**src/rtl/fetch_pkg.sv**
```systemverilog
// Shared opcodes, FSM state type and fixed instruction words for the fetch stage.
package fetch_pkg;

    localparam logic [3:0] OP_NOOP = 4'd0;
    localparam logic [3:0] OP_LOD  = 4'd1;
    localparam logic [3:0] OP_STR  = 4'd2;
    localparam logic [3:0] OP_BRA  = 4'd4;
    localparam logic [3:0] OP_BRR  = 4'd5;
    localparam logic [3:0] OP_BNE  = 4'd6;
    localparam logic [3:0] OP_ALU  = 4'd8;
    localparam logic [3:0] OP_HLT  = 4'd15;

    localparam logic [31:0] HLT_WORD = 32'hF000_0000;

    typedef enum logic [1:0] {
        IDLE = 2'd0,
        REQ  = 2'd1,
        HOLD = 2'd2
    } fetch_state_e;

endpackage

```
**src/rtl/br_resolve.sv**
```systemverilog
// Combinational branch resolver: decides whether the branch in IR is taken and where it goes.
module br_resolve
    import fetch_pkg::*;
#(
    parameter int unsigned ADDR_W = 16
) (
    input  logic [31:0]       ir,
    input  logic [ADDR_W-1:0] ir_pc,
    input  logic [3:0]        stat,
    output logic              taken,
    output logic [ADDR_W-1:0] target
);

    logic [3:0] opcode;
    logic [3:0] mm;
    logic       cond;
    logic       unused_ir;

    assign opcode    = ir[31:28];
    assign mm        = ir[27:24];
    assign cond      = |(mm & stat);
    assign unused_ir = ^ir[23:ADDR_W];

    always_comb begin
        taken  = 1'b0;
        target = ir[ADDR_W-1:0];
        case (opcode)
            OP_BRA: taken = (mm == 4'd0) || cond;
            OP_BRR: begin
                taken  = (mm == 4'd0) || cond;
                // Offset spans the full address width, so sign extension is implicit.
                target = ir_pc + ir[ADDR_W-1:0];
            end
            OP_BNE:  taken = !cond;
            default: taken = 1'b0;
        endcase
    end

endmodule

```
**src/rtl/fetch_unit.sv**
```systemverilog
// Instruction fetch stage: PC/IR, IMEM request/ack handshake and branch redirect.
// Optional fetch watchdog compiled in with `define FETCH_WDOG_EN.
module fetch_unit
    import fetch_pkg::*;
#(
    parameter int unsigned           ADDR_W     = 16,
    parameter logic [ADDR_W-1:0]     RESET_PC   = '0,
    parameter int unsigned           WDOG_LIMIT = 16
) (
    input  logic              CLK,
    input  logic              RST_F,
    input  logic              FETCH_EN,
    input  logic              BR_EN,
    input  logic [3:0]        STAT,
    output logic              IMEM_REQ,
    output logic [ADDR_W-1:0] IMEM_ADDR,
    input  logic              IMEM_ACK,
    input  logic [31:0]       IMEM_RDATA,
    output logic [31:0]       IR,
    output logic [3:0]        OPCODE,
    output logic [3:0]        MM,
    output logic [ADDR_W-1:0] PC,
    output logic              IR_VALID,
    output logic              BUSY,
    output logic              FETCH_ERR
);

    fetch_state_e      state_q;
    logic [ADDR_W-1:0] pc_q;
    logic [ADDR_W-1:0] addr_q;
    logic [ADDR_W-1:0] ir_pc_q;
    logic [31:0]       ir_q;
    logic              req_q;
    logic              ir_valid_q;

    logic              br_taken;
    logic [ADDR_W-1:0] br_target;
    logic [ADDR_W-1:0] pc_next;

    br_resolve #(
        .ADDR_W (ADDR_W)
    ) u_br_resolve (
        .ir     (ir_q),
        .ir_pc  (ir_pc_q),
        .stat   (STAT),
        .taken  (br_taken),
        .target (br_target)
    );

    // Resolved PC in IDLE/HOLD; also the address a same-cycle fetch is issued to.
    assign pc_next = (BR_EN && (state_q == HOLD) && br_taken) ? br_target : pc_q;

`ifdef FETCH_WDOG_EN
    localparam int unsigned WdogW = $clog2(WDOG_LIMIT + 1);
    logic [WdogW-1:0] wdog_q;
    logic             fetch_err_q;
    assign FETCH_ERR = fetch_err_q;
`else
    logic unused_wdog;
    assign unused_wdog = (WDOG_LIMIT == 0);
    assign FETCH_ERR   = 1'b0;
`endif

    always_ff @(posedge CLK or negedge RST_F) begin
        if (!RST_F) begin
            state_q    <= IDLE;
            pc_q       <= RESET_PC;
            addr_q     <= RESET_PC;
            ir_pc_q    <= RESET_PC;
            ir_q       <= 32'd0;
            req_q      <= 1'b0;
            ir_valid_q <= 1'b0;
`ifdef FETCH_WDOG_EN
            wdog_q      <= '0;
            fetch_err_q <= 1'b0;
`endif
        end else begin
            case (state_q)
                IDLE, HOLD: begin
                    pc_q <= pc_next;
                    if (FETCH_EN) begin
                        state_q    <= REQ;
                        addr_q     <= pc_next;
                        req_q      <= 1'b1;
                        ir_valid_q <= 1'b0;
`ifdef FETCH_WDOG_EN
                        wdog_q     <= '0;
`endif
                    end
                end
                REQ: begin
                    if (IMEM_ACK) begin
                        state_q    <= HOLD;
                        ir_q       <= IMEM_RDATA;
                        ir_pc_q    <= addr_q;
                        pc_q       <= addr_q + 1'b1;
                        req_q      <= 1'b0;
                        ir_valid_q <= 1'b1;
                    end
`ifdef FETCH_WDOG_EN
                    else if (wdog_q == WdogW'(WDOG_LIMIT - 1)) begin
                        // Give up: present a halt so the controller stops cleanly.
                        state_q     <= HOLD;
                        ir_q        <= HLT_WORD;
                        req_q       <= 1'b0;
                        ir_valid_q  <= 1'b1;
                        fetch_err_q <= 1'b1;
                    end else begin
                        wdog_q <= wdog_q + 1'b1;
                    end
`endif
                end
                default: begin
                    state_q <= IDLE;
                    req_q   <= 1'b0;
                end
            endcase
        end
    end

    assign IMEM_REQ  = req_q;
    assign IMEM_ADDR = addr_q;
    assign BUSY      = req_q;
    assign IR        = ir_q;
    assign OPCODE    = ir_q[31:28];
    assign MM        = ir_q[27:24];
    assign PC        = pc_q;
    assign IR_VALID  = ir_valid_q;

endmodule

```
**config.mk**
```make
export PLATFORM = ihp-sg13g2
export DESIGN_NAME = fetch_unit
export DESIGN_NICKNAME = d
export VERILOG_FILES = /design/src/rtl/fetch_pkg.sv /design/src/rtl/br_resolve.sv /design/src/rtl/fetch_unit.sv
export SDC_FILE = /design/constraint.sdc
export NUM_CORES = 1
export LEC_CHECK = 0
export BUFFER_PORTS_ARGS = -buffer_cell sg13g2_buf_2
export CORE_ASPECT_RATIO = 0.5
export CORE_MARGIN = 20
export CORE_UTILIZATION = 35
export CTS_BUF_LIST = sg13g2_buf_4
export DETAILED_ROUTE_END_ITERATION = 10
export GPL_TIMING_DRIVEN = 0
export SKIP_LAST_GASP = 1
export SLEW_MARGIN = 20
export SYNTH_ARGS = -nofsm -noshare
export SYNTH_HDL_FRONTEND = slang
export SYNTH_SLANG_ARGS = --single-unit
```
**constraint.sdc**
```tcl
create_clock -name CLK -period 1.64 [get_ports CLK]
set_input_delay 0.082 -clock CLK [delete_from_list [all_inputs] [get_ports CLK]]
set_output_delay 0.082 -clock CLK [all_outputs]
set_load 0.05 [all_outputs]
```
==> results of run 1 <==
==> area by class of cell <==
| type | count | share of cell area |
|---|---|---|
| tie cells | 1 | 0.0006180 |
| repair buffers | 230 | 0.1939 |
| clock inverters | 15 | 0.006953 |
| plain buffers | 56 | 0.05871 |
| flip-flops and latches | 83 | 0.3478 |
| multi-input cells | 388 | 0.3650 |
| inverters | 13 | 0.006026 |
| clock buffers | 17 | 0.02101 |
==> registers in the layout, summed over array words and instances, names as in the netlist <==
register,cells
IMEM_ADDR,16
PC,16
ir_pc_q,16
IR_VALID,1
IR,32
state_q,2
==> power groups by stage <==
stage               combinational (mW)  clock, mW  sequential, mW
finish                            5.27      0.944            4.51
global route                      5.59       1.04            4.60
CTS                               5.04      0.953            4.51
detailed placement                4.86          0            4.54
global placement                  4.76          0            4.52
floorplan                         2.42          0            5.57
==> routing by layer <==
| layer | global-route usage | vias up |
|---|---|---|
| Metal5 | 0 | - |
| Metal4 | 0.003632 | 2 |
| Metal3 | 0.1177 | 169 |
| Metal2 | 0.1972 | 2270 |
| Metal1 | - | 2435 |
==> timing repair <==
action,CTS,global route
resized for setup,14,32
pin swaps,30,28
hold buffers,34,0
setup endpoints to repair,43,53
setup buffers,55,25
endpoints found under the hold margin,34,0
==> logic make-up after synthesis <==
logic type / synth area share
simple gates: 0.1881
compound gates: 0.1280
flops: 0.4498
buf+inv: 0.08772
mux: 0.08451
xor+xnor: 0.06102
other cells: 0.0008029
==> per-stage QoR <==
step,setup WS [ns],setup TNS [ns]
6_report,-0.3448,-3.408
5_1_grt,-0.3902,-4.650
4_1_cts,-0.2596,-2.141
3_5_place_dp,-0.3568,-4.453
3_3_place_gp,-0.2810,-1.625
2_1_floorplan,-0.1487,-0.4316
==> placed cells by master, fill, tap and decap left out, drive strengths merged <==
| cell | count |
|---|---|
| a21o | 12 |
| a21oi | 17 |
| a221oi | 12 |
| a22oi | 8 |
| and2 | 11 |
| and3 | 1 |
| and4 | 6 |
| buf | 269 |
| dfrbpq | 83 |
| dlygate4sd3 | 34 |
| inv | 28 |
| mux2 | 42 |
| nand2 | 66 |
| nand2b | 7 |
| nand3 | 24 |
| nand3b | 2 |
| nand4 | 8 |
| nor2 | 30 |
| nor2b | 6 |
| nor3 | 13 |
| nor4 | 3 |
| o21ai | 65 |
| or2 | 10 |
| or3 | 5 |
| or4 | 2 |
| tielo | 1 |
| xnor2 | 17 |
| xor2 | 21 |
==> worst max path at each step <==
stage                      start            end  slack, ns  cells after the start
finish                ir_pc_q[5]         PC[15]      -0.34                     12
global route          ir_pc_q[5]         PC[15]      -0.39                     12
CTS                        IR[4]         PC[15]      -0.26                     11
detailed placement         IR[5]         PC[14]      -0.36                     11
global placement           IR[5]  IMEM_ADDR[14]      -0.28                     11
floorplan           IMEM_ADDR[1]         PC[15]      -0.15                     12
==> results.tsv, run 1 <==
metric	value	unit
synth-seq-cells	83	
n_fill_cell	1447	
power.density	913.3	nW/um^2
die_x	267.3	um
outcome	finished, violations left	
antenna_found_initial	0	
synth_nets	585	
drtAntennaViolNets	0	
wirelength	24360	um
crit_arrival	2.17	ns
grt_pass1_vias	4823	
synth_commonest_cells	dfrbpq_1, nand2_1, o21ai_1	
fp.dieArea	41060	um^2
synth_area_leaders	dfrbpq_1, mux2_1, o21ai_1	
worst_setup_path_end_kind	flip-flop	
regToRegStartpoint	ir_pc_q[5]	
final_util	0.4718	
final_net_count	831	
holdWs	0.09776	ns
track_usage	0.07722	
place_congestion	0.5043	
pwr-share-clk	0.088	
critPathKind	reg2reg	
io_pins	117	
cpPeakStageDelay	0.26	ns
synth.most_common_cell	dfrbpq_1	
hold_violations	0	
dpl_cell_area	10440	um^2
reg2regPathDepth	12	
tightestPinTransition	0.3649	ns
numCtsBuffers	17	
clk_pin_slew	0.05	ns
firstDrtPassIters	4	
ff_latch_area	4084	um^2
grt_max_degree	17	
p_leak	902.9	nW
p_switching	4.248	mW
dp_hpwl	18080	um
overflow	0	
tap_cells	0	
netlist_area	9039	um^2
required	1.82	ns
slew_headroom	0.8545	
yosys_warnings	1	
coreArea	24890	um^2
syn_avg_cell_area	16.62	um^2
maxCapViolations	0	
yosys.cell_types.count	36	
final_area	11740	um^2
num_rows	29	
cts_tree	built	
via_per_inst	6.072	
drt-wirelength-per-cell	30.34	um
power_frac_comb	0.492	
power_frac_seq	0.420	
hold_path_class	in2async	
failed_checks	fanout limit, setup timing	
yosysTopAreaCellShare	0.4498	
sw_frac_of_total	0.3961	
slowest_stage	a221oi_1	
timing.rr.end	PC[15]	
start_util	0.3632	
cts-root-buf	buf_4	
worstPathCellList	buf_8, a22oi_1, a221oi_1, buf_2, and4_1, a221oi_1, buf_4, nor3_2, nor3_2, mux2_2, and4_1, or4_1	
cp_top_family	compound AO/OA/AOI/OAI gates	
fmax	503.8	MHz
numPortBuffers	115	
drive_gt1_frac	0.2690	
startpoint_type	flip-flop	
wl_metal4	980	um
clkLatencyLatePin	0.31	ns
seq_area_frac_synth	0.4498	
clock_skew	0.008274	ns
syn_inst	544	
yosys.area.top_type	dfrbpq_1	
multiInputGateArea	4286	um^2
grt_pass1_wl	35940	um
slew_viol_final	0	
finalCriticalPeriod	1.985	ns
num_antenna_cells	0	
chipHeight	153.6	um
metal3_length	9986	um
cts_sinks	83	
final_cell_count_no_fill	803	
p_int	6.476	mW
rsz0062_at_grt	yes	
ys.flop_type	dfrbpq_1	
highest_layer	Metal5	
clockBufferDepth	2	
cts_max_level	4	
drc	0	
drv_fanout	1	
setup_violations	18	
drt-metal2-wl	13380	um
setup_slack	-0.3448	ns
num_vias	4876	
cp_num_buf_inv	3	
drtIter0Drc	306	
path_max_fanout	5	
areaGrowthSynthToFinish	29.91	%
p_total	10.72	mW
peakVddDrop	10.28	mV
place_inst	695	
fin_crit_sh	1.210	
reg2reg_slack	-0.34	ns
Power figures use the tool's default switching activity.
==> run 2, diff against run 1 <==
==> constraint.sdc (replaced) <==
create_clock -name CLK -period 2.5 [get_ports CLK]
set_input_delay 0.125 -clock CLK [delete_from_list [all_inputs] [get_ports CLK]]
set_output_delay 0.125 -clock CLK [all_outputs]
set_load 0.05 [all_outputs]
==> results.tsv, run 2 (same netlist as run 1, synthesis figures left out) <==
metric	value	unit	change
p_total	6.715	mW	-37%
die_x	267.3	um	unchanged
overflow	0		unchanged
fin_crit_sh	0.8266		-0.3836
drive_gt1_frac	0.2174		-0.05160
timing.rr.end	PC[15]		
drt-wirelength-per-cell	30.87	um	+1.8%
place_congestion	0.5023		-0.40%
num_antenna_cells	0		unchanged
clk_pin_slew	0.05	ns	about the same
numCtsBuffers	17		unchanged
firstDrtPassIters	5		+1
maxCapViolations	0		unchanged
clock_skew	0.008280	ns	+0.000006300 ns
regToRegStartpoint	IR[7]		
reg2reg_slack	0.43	ns	+0.78 ns
n_fill_cell	1488		+2.8%
tightestPinTransition	0.3759	ns	+0.01094 ns
grt_pass1_vias	4655		-3.5%
cts_sinks	83		unchanged
path_max_fanout	6		+1
drtAntennaViolNets	0		unchanged
hp-start	FETCH_EN		
setup_violations	0		-18
hold_path_class	in2reg		
cts_repair_resize_count	0		-14
io_pins	117		unchanged
largest_reg_flops	32		unchanged
hold_violations	0		unchanged
layout_common_cells	buf_2, dfrbpq_1, buf_1		
p_leak	925.9	nW	+2.5%
critPathKind	reg2reg		
dp_hpwl	18100	um	+0.12%
cts-root-buf	buf_4		
clockBufferDepth	2		unchanged
num_rows	29		unchanged
power.density	599.2	nW/um^2	-34%
hold_buffers	20		-41%
worst_setup_path_end_kind	flip-flop		
start_util	0.3632		unchanged
wl_metal4	986	um	+0.61%
num_vias	4709		-3.4%
clkLatencyLatePin	0.30	ns	about the same
reg2regPathDepth	12		unchanged
tap_cells	0		unchanged
cts_max_level	4		unchanged
chipHeight	153.6	um	unchanged
drc	0		unchanged
fp.dieArea	41060	um^2	unchanged
rsz0062_at_grt	no		
drtIter0Drc	279		-8.8%
via_per_inst	6.204		+2.2%
fmax	483.9	MHz	-4.0%
final_common_cell	buf_2		
cts_setup_buffers	0		-100%
min_to	state_q[1]		
grt_max_degree	17		unchanged
antenna_found_initial	0		unchanged
holdPathStages	3		
final_net_count	789		-5.1%
peakVddDrop	8.143	mV	-21%
required	2.67	ns	+0.85 ns
metal3_length	9666	um	-3.2%
crit_arrival	2.24	ns	+0.07 ns
startpoint_type	flip-flop		
failed_checks	fanout limit		
coreArea	24890	um^2	unchanged
slew_headroom	0.8501		-0.004362
cts_tree	built		
drt-metal2-wl	12750	um	-4.7%
outcome	finished, violations left		
slew_viol_final	0		unchanged
finalCriticalPeriod	2.066	ns	+0.08171 ns
drv_fanout	1		unchanged
numPortBuffers	115		unchanged
fin_setup_tns	0	ns	+3.408 ns
track_usage	0.07484		-0.002375
wirelength	23430	um	-3.8%
areaGrowthSynthToFinish	23.99	%	
crit_start	IR[7]		
grt_pass1_wl	34720	um	-3.4%
run 2: worst max path at each step:
stage	end
2_1_floorplan	PC[15]
3_3_place_gp	PC[15]
3_5_place_dp	PC[15]
4_1_cts	PC[15]
5_1_grt	PC[15]
6_report	PC[15]
run 2: power breakdown:
group | switching (mW) | total, mW | internal (mW)
Sequential | 0.358 | 2.94 | 2.58
Clock | 0.334 | 0.599 | 0.264
Combinational | 1.95 | 3.18 | 1.23
run 2: worst max-delay path: stages (launching register included):
cell,delay [ns]
dfrbpq_1,0.18
buf_1,0.13
or2_2,0.16
buf_4,0.09
a21o_1,0.14
a21o_1,0.13
a221oi_1,0.17
buf_4,0.19
nor3_1,0.05
nor3_1,0.17
mux2_1,0.24
and4_1,0.11
or4_1,0.18
run 2: final cells by class:
type | count | area (um^2) | area share
Clock buffer | 17 | 246.8 | 0.02202
Tie cell | 1 | 7.258 | 0.0006476
Buffer | 59 | 722.1 | 0.06443
Multi-Input combinational cell | 388 | 4173 | 0.3724
Timing Repair Buffer | 185 | 1851 | 0.1651
Inverter | 13 | 70.76 | 0.006314
Clock inverter | 13 | 70.76 | 0.006314
Sequential cell | 83 | 4066 | 0.3628
run 2: layer usage:
metal   global-route usage  share of wire
Metal3              0.1153           0.41
Metal2              0.1913           0.54
Metal4            0.001816          0.042
Metal5                   0         0.0011
run 2: through the flow:
step           cells  hold slack, ns  setup slack (ns)    util  cell area (um^2)
6_report         759         0.04171            0.4335  0.4503             11210
5_1_grt          759         0.02086            0.3160  0.4503             11210
4_1_cts          746       0.0003688            0.4189  0.4418             11000
3_5_place_dp     696          0.2892            0.4512  0.4159             10350
3_3_place_gp     659          0.2826            0.4804  0.4051             10080
2_1_floorplan    544          0.2070            0.5113       -              9039
